===== src/rtl/acc_apb_master.sv =====
// acc_apb_master: single-outstanding request/response to APB master bridge.
// Define ACC_APB_TIMEOUT_EN to add an ACCESS-phase watchdog that aborts stalled transfers.
module acc_apb_master #(
    parameter int APB_ADDR_WIDTH = 13,
    parameter int TIMEOUT_CYCLES = 256
) (
    input  logic                      HCLK,
    input  logic                      HRESETn,
    input  logic                      req_valid,
    output logic                      req_ready,
    input  logic                      req_write,
    input  logic [APB_ADDR_WIDTH-1:0] req_addr,
    input  logic [31:0]               req_wdata,
    output logic                      rsp_valid,
    input  logic                      rsp_ready,
    output logic [31:0]               rsp_rdata,
    output logic                      rsp_err,
    output logic                      rsp_timeout,
    output logic [APB_ADDR_WIDTH-1:0] PADDR,
    output logic [31:0]               PWDATA,
    output logic                      PWRITE,
    output logic                      PSEL,
    output logic                      PENABLE,
    input  logic [31:0]               PRDATA,
    input  logic                      PREADY,
    input  logic                      PSLVERR
);
    typedef enum logic [1:0] {IDLE, SETUP, ACCESS, RESP} state_t;
    state_t state;
    assign req_ready = (state == IDLE);
`ifdef ACC_APB_TIMEOUT_EN
    localparam int CW = $clog2(TIMEOUT_CYCLES + 1);
    logic [CW-1:0] wait_cnt;
    logic          expired;
    // The current stalled cycle is the TIMEOUT_CYCLES-th consecutive wait.
    assign expired = (wait_cnt == CW'(TIMEOUT_CYCLES - 1));
`else
    // Tied low; the comparison is constant false and only keeps the parameter referenced.
    assign rsp_timeout = (TIMEOUT_CYCLES < 0);
`endif
    always_ff @(posedge HCLK or negedge HRESETn) begin
        if (!HRESETn) begin
            state     <= IDLE;
            PSEL      <= 1'b0;
            PENABLE   <= 1'b0;
            PWRITE    <= 1'b0;
            PADDR     <= '0;
            PWDATA    <= '0;
            rsp_valid <= 1'b0;
            rsp_rdata <= '0;
            rsp_err   <= 1'b0;
`ifdef ACC_APB_TIMEOUT_EN
            rsp_timeout <= 1'b0;
            wait_cnt    <= '0;
`endif
        end else begin
            case (state)
                IDLE: if (req_valid) begin
                    state  <= SETUP;
                    PSEL   <= 1'b1;
                    PADDR  <= req_addr;
                    PWRITE <= req_write;
                    PWDATA <= req_write ? req_wdata : 32'd0;
                end
                SETUP: begin
                    state   <= ACCESS;
                    PENABLE <= 1'b1;
`ifdef ACC_APB_TIMEOUT_EN
                    wait_cnt <= '0;
`endif
                end
                ACCESS: if (PREADY) begin
                    state     <= RESP;
                    PSEL      <= 1'b0;
                    PENABLE   <= 1'b0;
                    rsp_valid <= 1'b1;
                    rsp_rdata <= PWRITE ? 32'd0 : PRDATA;
                    rsp_err   <= PSLVERR;
`ifdef ACC_APB_TIMEOUT_EN
                    rsp_timeout <= 1'b0;
                end else if (expired) begin
                    state       <= RESP;
                    PSEL        <= 1'b0;
                    PENABLE     <= 1'b0;
                    rsp_valid   <= 1'b1;
                    rsp_rdata   <= 32'd0;
                    rsp_err     <= 1'b1;
                    rsp_timeout <= 1'b1;
                end else begin
                    wait_cnt <= wait_cnt + 1'b1;
`endif
                end
                RESP: if (rsp_ready) begin
                    state     <= IDLE;
                    rsp_valid <= 1'b0;
                end
                default: state <= IDLE;
            endcase
        end
    end
endmodule


===== config.mk =====
export PLATFORM = asap7
export DESIGN_NAME = acc_apb_master
export DESIGN_NICKNAME = d
export VERILOG_FILES = /design/src/rtl/acc_apb_master.sv
export SDC_FILE = /design/constraint.sdc
export NUM_CORES = 1
export LEC_CHECK = 0
export BUFFER_PORTS_ARGS = -buffer_cell BUFx2_ASAP7_75t_R
export CORE_MARGIN = 1
export CORE_UTILIZATION = 40
export CORNER = BC
export DETAILED_ROUTE_END_ITERATION = 10
export PLACE_DENSITY = 0.69
export SYNTH_ARGS = -nofsm -noshare
export SYNTH_HDL_FRONTEND = slang
export SYNTH_SLANG_ARGS = --single-unit

===== constraint.sdc =====
# times in ps, capacitances in fF
create_clock -name HCLK -period 418 [get_ports HCLK]
set_input_delay 83.6 -clock HCLK [delete_from_list [all_inputs] [get_ports HCLK]]
set_output_delay 83.6 -clock HCLK [all_outputs]
set_load 2 [all_outputs]

Word level (Yosys, flattened, before mapping)
Index checks and enable logic that the tools add are counted.
- equality and inequality tests: 6
- multiplexer cells: 13
- reduce and logical (&&, ||, !) cells: 10
- operators by type and width (kind ; count):
    $mux W32 ; 2
    $reduce_and A3 Y1 ; 3
    $pmux W2 S4 ; 1
    $mux W2 ; 3
    $ne A2 B2 Y1 const B ; 3
    $pmux W1 S2 ; 3
    $reduce_and A2 Y1 ; 3
    $reduce_bool A2 Y1 ; 3
    $eq A2 B2 Y1 const B ; 2
    $mux W1 ; 4
    $eq A2 B1 Y1 const B ; 1
    $logic_not A2 Y1 ; 1
- flip-flop bits (word level): 84
- input port bits: 84
- output and inout port bits: 84
- word-level logic and storage cells: 38

Longest topological paths before layout
Gate-level depths: netlist of the first run.
- depth after elaboration: 3
- mapped depth: 5
- mapped depth without buffers: 3

Worst setup path after synthesis of the first run
Ideal clock, no wire load.
- path kind: input to register
- start: input req_valid
- end: register PWDATA[13]
- setup time: 14.7 ps
- arrival: 162.4 ps
- required time: 403.3 ps
- setup slack: 241.0 ps
- stages: 5
- path buffers: 2
- cell sequence: AND3x4 -> BUFx6f -> BUFx6f -> AND3x1 -> AO21x2
- longest elaborated chain between the ends: 1
- ends and longest elaborated chain (what ; RTL line ; RTL):
    from (decl) ; 9 ; input logic req_valid,
    $reduce_and A2 Y1 (no line) ; - ;
    to (signal assigned) ; 63 ; PWDATA <= req_write ? req_wdata : 32'd0;
    to (decl) ; 20 ; output logic [31:0] PWDATA,
No other way between the ends.
A chain may end at the register's enable or synchronous reset.

Worst setup path after layout of the first run
- start: register PWRITE
- end: output PWRITE
- RTL lines (what ; RTL line ; RTL):
    from (decl) ; 21 ; output logic PWRITE,
    from (signal assigned) ; 62 ; PWRITE <= req_write;
No word-level cell between the ends.

==> metrics.yaml, run 1 <==
cts:
  cts_sinks: 84
  cts_root_buf: "BUFx4"
  cts.path.max_buffers: 2
  clk_pin_slew_ps: 18
  worstSkewPairLatency_ps: 47
  htree_levels: 3
  cts_resized: 0
  postCtsSetupBuffers: 0
  cts_buffers: 9
  cts_tree: "done"
  ctsHoldBuffers: 0
critical_path:
  cp-start-kind: "flip-flop"
  crit_fanout: 33
  arrival_ps: 194
  crit_required_ps: 334
  endpoint_kind: "primary output"
  critPathKind: "reg -> out"
routing:
  ant_nets: 0
  wl_per_cell_um: 1.85
  drtIter0Drc: 124
  drcViolationCount: 0
  drtPass1Iterations: 4
  drt-total-wl_mm: 1.29
  viasPerCell: 6.20
  num_vias: 4334
die:
  ios: 168
  coreArea_um2: 136
  initial_core_util_pct: 40.9
  fp.dieW_um: 13.8
  num_rows: 43
  dieHeight_um: 13.8
  die_area_um2: 190
global_route:
  m4_usage_pct: 4.68
  grt_usage_pct: 8.43
  grt_start_max_net_pins: 48
  grt_pass1_wl_mm: 2.09
  overflow: 0
  top_usage_layer: "M2"
  use_m3_pct: 13.9
  m2_usage_pct: 20.1
  first_global_vias: 4240
outcome:
  outcome: "finished, final reports clean"
hold_path:
  hold_path_class: "reg -> reg"
sta:
  setup_viol: 0
  report.final.slew_viol_count: 0
  max_freq_mhz: 3610
  hold_ws_ps: 42.0
  tns_ps: 0
  rsz0062_at_grt: "no"
  finalCriticalPeriod_ps: 277
  finClkSkew_ps: 2.67
  timing.final.crit_share_pct: 66.3
  hold_viol: 0
  worst_pin_slew_ps: 186
  maxSlewHeadroom_pct: 41.9
cells_and_area:
  drive_gt1_share_pct: 37.5
  layout.nets: 692
  area_growth_pct: 31.2
  diodes: 0
power_and_ir_drop:
  ir_worst_vdd_uv: 4960
  p_leak_nw: 31.3
  power.density_mw_per_mm2: 18400
place:
  port_buffers: 166
  gp_congestion: 0.569
  hpwl_um: 943
synthesis:
  synth_seq_cells: 84
  yosys_warnings: 1
  synth.cell_area_um2: 55.6
  synth_seq_area_share_pct: 57.3
  synth_cell_types: 23
  synth.avg_cell_area_um2: 0.148
  syn_inst: 376
run:
  max-cap-violations: 0
==> cell usage in the layout, fill, tap and decap left out, types with 9 or more instances in the layout <==
cell type,instances
BUFx4,9
INVx1,82
AO21x1,62
TIEHIx1,84
AND3x1,33
AND5x1,32
BUFx2,167
AO21x2,22
DFFASRHQNx1,84
AND2x2,14
==> Yosys cell counts (all sizes together) <==
cell type	n	share of area (%)
TIELO	1	0.079
TIEHI	1	0.079
NAND2	1	0.26
AOI22	1	0.26
BUF	30	5.3
OR3	1	0.18
DFFASRHQN	84	57
AOI21	1	0.21
AND5	32	6.7
AND4	1	0.18
INV	85	6.8
OA21	3	0.55
NOR2	2	0.31
AND3	34	5.6
AO21	84	14
AND2	15	2.5
==> sequential cells by signal, summed over array words and instances (netlist names) <==
name / flops
PWDATA: 32
rsp_valid: 1
state: 2
PADDR: 13
rsp_err: 1
rsp_rdata: 32
PENABLE: 1
PWRITE: 1
PSEL: 1
==> final timing paths <==
path	from	end	slack (ps)	depth (start not counted)
worst max register to register	state[0]$_DFFE_PN0P_	PWRITE$_DFFE_PN0P_	214	3
worst min-delay path	PENABLE$_DFFE_PN0P_	PENABLE$_DFFE_PN0P_	42	1
worst min register to register	PENABLE$_DFFE_PN0P_	PENABLE$_DFFE_PN0P_	42	1
max in group asynchronous	HRESETn	PSEL$_DFFE_PN0P_	250	2
min in group asynchronous	HRESETn	rsp_rdata[12]$_DFFE_PN0P_	52	1
worst max-delay path	PWRITE$_DFFE_PN0P_	PWRITE	141	2
==> stage by stage <==
step	utilization [%]	cell area [µm²]	power [mW]	instances	worst slack (ps)
finish	53.6	72.9	1.34	699	141
CTS	53.6	72.9	1.35	699	138
floorplan	-	59.2	0.976	459	241
global placement	52.3	71.1	1.15	683	185
detailed placement	52.3	71.1	1.15	683	183
global route	53.6	72.9	1.39	699	129
==> cells by family after synthesis <==
logic type	Yosys count	share of synthesized area, %
AO/OA/AOI/OAI	89	14.8
buffers and inverters	115	12.0
flip-flops	84	57.3
other	2	0.157
AND/OR/NAND/NOR	86	15.7
==> metal layers <==
| layer | wire length (µm) | vias up |
|---|---|---|
| M1 | - | 1616 |
| M2 | 493 | 2289 |
| M3 | 540 | 343 |
| M4 | 190 | 86 |
| M5 | 66 | 0 |
| M6 | 0 | 0 |
| M7 | 0 | - |
==> area by class of cell <==
| type | count | area [µm²] |
|---|---|---|
| tie cells | 85 | 3.72 |
| multi-input cells | 175 | 17.0 |
| clock buffers | 13 | 1.57 |
| well taps | 86 | 2.51 |
| fillers | 739 | 63.1 |
| inverters | 85 | 3.76 |
| repair buffers | 168 | 12.3 |
| flip-flops and latches | 84 | 31.8 |
| clock inverters | 3 | 0.219 |
==> critical path, stage by stage (launching register included) <==
cell	delay (ps)
DFFASRHQNx1	100
INVx1	25
BUFx2	21
==> where the power goes <==
part	switching [mW]	leakage, nW	internal (mW)
clock	0.102	1.41	0.0956
sequential	0.0626	9.32	0.465
combinational	0.326	20.6	0.289
total	0.490	31.3	0.849
Power figures use the tool's default switching activity.
==> run 2, diff against run 1 <==
Clock period 418 ps to 260 ps, I/O delays scaled along.
==> metrics.yaml, run 2 (synthesized netlist as in run 1, its figures left out) <==
outcome:
  outcome: "finished, final reports clean"  # unchanged
cts:
  cts_buffers: 9  # unchanged
  worstSkewPairLatency_ps: 46  # was 47 ps
  ctsHoldBuffers: 0  # unchanged
  cts_root_buf: "BUFx4"  # unchanged
  cts_tree: "done"  # unchanged
  cts_sinks: 84  # unchanged
  htree_levels: 3  # unchanged
  clk_pin_slew_ps: 18  # about the same
  postCtsSetupBuffers: 0  # unchanged
  cts_resized: 0  # unchanged
  cts.path.max_buffers: 2  # unchanged
sta:
  worst_pin_slew_ps: 128  # was 186 ps
  rsz0062_at_grt: "no"  # unchanged
  setup_viol: 0  # unchanged
  hold_ws_ps: 22.2  # was 42.0 ps
  report.final.slew_viol_count: 0  # unchanged
  finalCriticalPeriod_ps: 204
  maxSlewHeadroom_pct: 59.9  # was 41.9%
  hold_viol: 0  # unchanged
  tns_ps: 0  # unchanged
  timing.final.crit_share_pct: 78.4
  max_freq_mhz: 4910
  finClkSkew_ps: 2.53  # was 2.67 ps
global_route:
  m2_usage_pct: 19.7  # was 20.1%
  grt_usage_pct: 8.20  # was 8.43%
  use_m3_pct: 13.7  # was 13.9%
  first_global_vias: 4049  # was 4240
  grt_start_max_net_pins: 48  # unchanged
  overflow: 0  # unchanged
  m4_usage_pct: 4.18  # was 4.68%
  top_usage_layer: "M2"  # unchanged
  grt_pass1_wl_mm: 2.02  # was 2.09 mm
die:
  initial_core_util_pct: 40.9  # unchanged
  ios: 168  # unchanged
  die_area_um2: 190  # unchanged
  coreArea_um2: 136  # unchanged
  fp.dieW_um: 13.8  # unchanged
  num_rows: 43  # unchanged
  dieHeight_um: 13.8  # unchanged
cells_and_area:
  reg_top3: "PWDATA: 32 flops, rsp_rdata: 32 flops, PADDR: 13 flops"  # unchanged
  layout.cells.non_filler: 702  # was 699
  layout_commonest_cell: "BUFx2"  # unchanged
  drive_gt1_share_pct: 37.8  # was 37.5%
  layout.nets: 695  # was 692
  area_growth_pct: 31.8  # was 31.2%
  final_area_um2: 73.3  # was 72.9 µm²
  multi_input_area_um2: 17.0  # unchanged
  diodes: 0  # unchanged
  fillers: 717  # was 739
  seq_area_um2: 31.8  # unchanged
  final_cell_mix: "169 x BUFx2, 84 x DFFASRHQNx1, 84 x TIEHIx1"  # was 167 x BUFx2, 84 x DFFASRHQNx1, 84 x TIEHIx1
critical_path:
  rr_startpoint: "state[0]$_DFFE_PN0P_"  # unchanged
  reg2reg_to: "PWDATA[21]$_DFFE_PN0P_"  # was PWRITE$_DFFE_PN0P_
  arrival_ps: 152  # was 194 ps
  cp-start-kind: "flip-flop"  # unchanged
  reg2reg_depth: 3  # unchanged
  critPathKind: "reg -> out"  # unchanged
  endpoint_kind: "primary output"  # unchanged
  r2r_setup_slack_ps: 68  # was 214 ps
  crit_required_ps: 208  # was 334 ps
  crit_fanout: 7  # was 33
place:
  port_buffers: 166  # unchanged
  gp_congestion: 0.577  # was 0.569
  place_inst: 686  # was 683
  hpwl_um: 919  # was 943 µm
  dpl-instance-area_um2: 71.4  # was 71.1 µm²
routing:
  ant_nets: 0  # unchanged
  drtPass1Iterations: 2  # was 4
  wl_per_cell_um: 1.85  # about the same
  drtIter0Drc: 116  # was 124
  drt-total-wl_mm: 1.30  # was 1.29 mm
  drcViolationCount: 0  # unchanged
  viasPerCell: 6.30  # was 6.20
  num_vias: 4422  # was 4334
hold_path:
  hold_path_class: "in -> async"  # was reg -> reg
power_and_ir_drop:
  power.density_mw_per_mm2: 29700  # was 18400 mW/mm²
  ir_worst_vdd_uv: 7480  # was 4960 µV
  p_leak_nw: 31.6  # was 31.3 nW
  p_total_mw: 2.18  # was 1.34 mW
run:
  max-cap-violations: 0  # unchanged
[run 2: cell count changes in the layout (fill, tap and decap cells not counted)]
| cell | before | now |
|---|---|---|
| BUFx8 | 2 | 3 |
| INVx3 | 3 | 0 |
| BUFx2 | 167 | 169 |
| BUFx3 | 1 | 4 |
[run 2: metrics by stage]
stage	setup WS (ps)	utilization, %
final	56.1	53.9
after global routing	50.7	53.9
after detailed placement	73.9	52.5
after floorplan	106	-
after CTS	54.6	53.9
after global placement	76.0	52.5
[run 2: per-layer routing]
layer / vias up / share of wire [%] / wire length, µm
M7: - / 0 / 0
M6: 0 / 0 / 0
M5: 0 / 4.7 / 61
M1: 1622 / - / -
M3: 366 / 43 / 552
M4: 73 / 14 / 176
M2: 2361 / 39 / 508
[run 2: cell type report]
type                       count  share of cell area [%]
tap                           86                    3.42
multi-input combinational    175                    23.1
sequential                    84                    43.5
clock buffer                  16                    2.59
inverter                      85                    5.13
timing repair buffer         171                    17.2
tie                           85                    5.07
[run 2: worst max path at each step]
| stage | startpoint | end | slack [ps] |
|---|---|---|---|
| global route | state[0]$_DFFE_PN0P_ | req_ready | 51 |
| CTS | state[0]$_DFFE_PN0P_ | req_ready | 55 |
| detailed placement | state[0]$_DFFE_PN0P_ | PWDATA[15]$_DFFE_PN0P_ | 74 |
| global placement | state[0]$_DFFE_PN0P_ | PWDATA[24]$_DFFE_PN0P_ | 76 |
| floorplan | state[1]$_DFFE_PN0P_ | PWDATA[13]$_DFFE_PN0P_ | 106 |
| finish | state[0]$_DFFE_PN0P_ | req_ready | 56 |
[run 2: worst max-delay path: stages, from the launching register on]
cell and delay (ps):
DFFASRHQNx1 62, AND2x4 25, BUFx2 17
[run 2: where the power goes]
part	leakage, nW	internal (mW)	switching, mW	total [mW]
clock network	1.50	0.175	0.155	0.329
registers	9.32	0.748	0.0761	0.824
logic	20.8	0.467	0.557	1.02
total	31.6	1.39	0.788	2.18
==> run 3, diff against run 2 <==
Settings changed: ABC_AREA set to 1, PLACE_DENSITY 0.69 to 0.68.
Clock period 260 ps to 201 ps, I/O delays scaled along.
==> metrics.yaml, run 3 <==
sta:
  finalCriticalPeriod_ps: 189
  rsz0062_at_grt: "no"  # unchanged
  tns_ps: 0  # unchanged
  report.final.slew_viol_count: 0  # unchanged
  setup_ws_ps: 11.6  # was 56.1 ps
  hold_viol: 0  # unchanged
  maxSlewHeadroom_pct: 65.5  # was 59.9%
  max_freq_mhz: 5280
  hold_ws_ps: 2.77  # was 22.2 ps
  worst_pin_slew_ps: 111  # was 128 ps
  timing.final.crit_share_pct: 94.3
  finClkSkew_ps: 2.39  # was 2.53 ps
  setup_viol: 0  # unchanged
routing:
  viasPerCell: 5.90  # was 6.30
  drt-total-wl_mm: 1.36  # was 1.30 mm
  num_vias: 4712  # was 4422
  drtPass1Iterations: 4  # was 2
  drtIter0Drc: 123  # was 116
  ant_nets: 0  # unchanged
  drcViolationCount: 0  # unchanged
  wl_per_cell_um: 1.71  # was 1.85 µm
synthesis:
  synth.most_common_cell: "OAI21x1"  # was DFFASRHQNx1
  synth_seq_area_share_pct: 51.0  # was 57.3%
  synth_ff_type: "DFFASRHQNx1"  # unchanged
  synth_seq_cells: 84  # unchanged
  synth.avg_cell_area_um2: 0.142  # was 0.148 µm²
  synth_cell_types: 21  # was 23
  synth.cell_area_um2: 62.5  # was 55.6 µm²
  syn_inst: 441  # was 376
  yosys-top-cells-count: "144 x OAI21x1, 119 x INVx1, 84 x DFFASRHQNx1"  # was 84 x DFFASRHQNx1, 82 x INVx1, 62 x AO21x1
  yosysTopAreaCellShare_pct: 51.0  # was 57.3%
  yosys_warnings: 1  # unchanged
  synth_area_leaders: "DFFASRHQNx1 51%, OAI21x1 27%, INVx1 8.3%"  # was DFFASRHQNx1 57%, AO21x1 9.8%, AND5x1 6.7%
  yosysTopAreaCell: "DFFASRHQNx1"  # unchanged
  async_flop_share_pct: 100  # unchanged
power_and_ir_drop:
  p_total_mw: 2.93  # was 2.18 mW
  p_leak_nw: 36.3  # was 31.6 nW
  swShare_pct: 43.2  # was 36.2%
  ir_worst_vdd_uv: 6950  # was 7480 µV
  combPwrFrac_pct: 53.5  # was 47.0%
  p_seq_share_pct: 34.9  # was 37.8%
  p_sw_mw: 1.27  # was 788 µW
  intPower_mw: 1.67  # was 1.39 mW
  p_clk_share_pct: 11.6  # was 15.1%
  power.density_mw_per_mm2: 35200  # was 29700 mW/mm²
place:
  gp_congestion: 0.567  # was 0.577
  place_inst: 768  # was 686
  hpwl_mm: 1.04  # was 919 µm
  port_buffers: 166  # unchanged
  pre_cts_ws_ps: 23.3  # was 73.9 ps
hold_path:
  hold_depth: 3
  min_to: "PWDATA[10]$_DFFE_PN0P_"
  hp-start: "req_wdata[10]"
  hold_path_class: "in -> reg"  # was in -> async
cts:
  worstSkewPairLatency_ps: 46  # about the same
  cts.path.max_buffers: 2  # unchanged
  cts_root_buf: "BUFx4"  # unchanged
  clk_pin_slew_ps: 17  # was 18 ps
  cts_sinks: 84  # unchanged
  cts_tree: "done"  # unchanged
  cts_buffers: 9  # unchanged
  htree_levels: 3  # unchanged
critical_path:
  cp-start-kind: "flip-flop"  # unchanged
  reg2reg_to: "PWDATA[19]$_DFFE_PN0P_"  # was PWDATA[21]$_DFFE_PN0P_
  crit_required_ps: 161  # was 208 ps
  critPathKind: "reg -> out"  # unchanged
  reg2reg_depth: 7  # was 3
  endpoint_kind: "primary output"  # unchanged
  r2r_setup_slack_ps: 12  # was 68 ps
  rr_startpoint: "state[0]$_DFFE_PN0P_"  # unchanged
  arrival_ps: 149  # was 152 ps
  crit_fanout: 3  # was 7
cells_and_area:
  multi_input_area_um2: 22.8  # was 17.0 µm²
  reg_top3: "PWDATA: 32 flops, rsp_rdata: 32 flops, PADDR: 13 flops"  # unchanged
  seq_area_um2: 31.8  # unchanged
  layout_commonest_cell: "BUFx2"  # unchanged
  drive_gt1_share_pct: 30.9  # was 37.8%
  layout.cells.non_filler: 798  # was 702
  area_growth_pct: 33.3  # was 31.8%
  layout.nets: 792  # was 695
  final_cell_mix: "179 x BUFx2, 144 x OAI21x1, 119 x INVx1"  # was 169 x BUFx2, 84 x DFFASRHQNx1, 84 x TIEHIx1
  diodes: 0  # unchanged
  fillers: 837  # was 717
die:
  fp.dieW_um: 14.5  # was 13.8 µm
  initial_core_util_pct: 41.4  # was 40.9%
  ios: 168  # unchanged
  die_area_um2: 210  # was 190 µm²
  num_rows: 45  # was 43
  dieHeight_um: 14.5  # was 13.8 µm
  coreArea_um2: 151  # was 136 µm²
global_route:
  overflow: 0  # unchanged
  grt_usage_pct: 8.07  # was 8.20%
  grt_pass1_wl_mm: 2.16  # was 2.02 mm
  grt_start_max_net_pins: 34  # was 48
  first_global_vias: 4601  # was 4049
run:
  max-cap-violations: 0  # unchanged
outcome:
  outcome: "finished, final reports clean"  # unchanged
## run 3: cell count changes after synthesis, moves of 32 or more
cell / before / now
AND3x1: 33 / 0
AND5x1: 32 / 0
AO21x1: 62 / 3
INVx1: 82 / 119
NAND2x1: 0 / 50
OAI21x1: 0 / 144
## run 3: critical path, stage by stage, from the launching register on
cell,delay [ps]
DFFASRHQNx1,50
NAND2x2,17
BUFx12f,15
INVx1,5
BUFx2,15
## run 3: area by class of cell
type / count / area share, %
inverters: 120 / 6.32
well taps: 90 / 3.15
multi-input cells: 207 / 27.3
flip-flops and latches: 84 / 38.2
repair buffers: 201 / 19.0
tie cells: 85 / 4.47
clock buffers: 11 / 1.47
## run 3: power groups by stage
stage | combinational (mW) | clock, mW | sequential [mW]
6_report | 1.57 | 0.339 | 1.02
3_3_place_gp | 1.51 | 0 | 1.04
5_1_grt | 1.65 | 0.365 | 1.04
2_1_floorplan | 1.12 | 0 | 1.03
3_5_place_dp | 1.53 | 0 | 1.04
4_1_cts | 1.56 | 0.345 | 1.02
## run 3: what timing repair did
item                                    4_1_cts  5_1_grt
hold buffers                                  1       11
pin swaps                                     1        1
setup buffers                                 2        4
endpoints found under the hold margin         1       11
endpoints found under the setup margin        1        1
cloned                                        1        0
resized for setup                             2        0
## run 3: layer usage
metal  routed length [µm]  vias to the layer above  track usage, %
M3                    612                      319            14.4
M6                      0                        0               0
M1                      -                     1772               -
M5                     77                        0            3.75
M7                      0                        -               0
M2                    504                     2538            18.2
M4                    169                       83            3.73
## run 3: logic make-up (layout without fill, tap and decap cells)
group / count (synthesis) / count (layout) / share of synthesized area (%)
AOI/OAI and AO/OA: 149 / 149 / 27.7
buffers and inverters: 148 / 332 / 12.5
DFF: 84 / 84 / 51.0
other: 2 / 85 / 0.140
and+or+nand+nor: 58 / 58 / 8.73
## run 3: how the worst max path moves through the flow
stage                                     from                        end  slack (ps)
after floorplan           state[0]$_DFFE_PN0P_                  req_ready          33
after global placement    state[0]$_DFFE_PN0P_                  req_ready          24
after detailed placement  state[0]$_DFFE_PN0P_  rsp_rdata[15]$_DFFE_PN0P_          23
after CTS                 state[0]$_DFFE_PN0P_                  req_ready           2
after global routing      state[0]$_DFFE_PN0P_                  req_ready           5
final                     state[1]$_DFFE_PN0P_                  req_ready          12
## run 3: through the flow
step / utilization (%) / instance area, µm²
finish: 55.2 / 83.3
global route: 55.2 / 83.3
CTS: 54.4 / 82.1
detailed placement: 53.3 / 80.4
global placement: 53.3 / 80.4
floorplan: - / 66.1
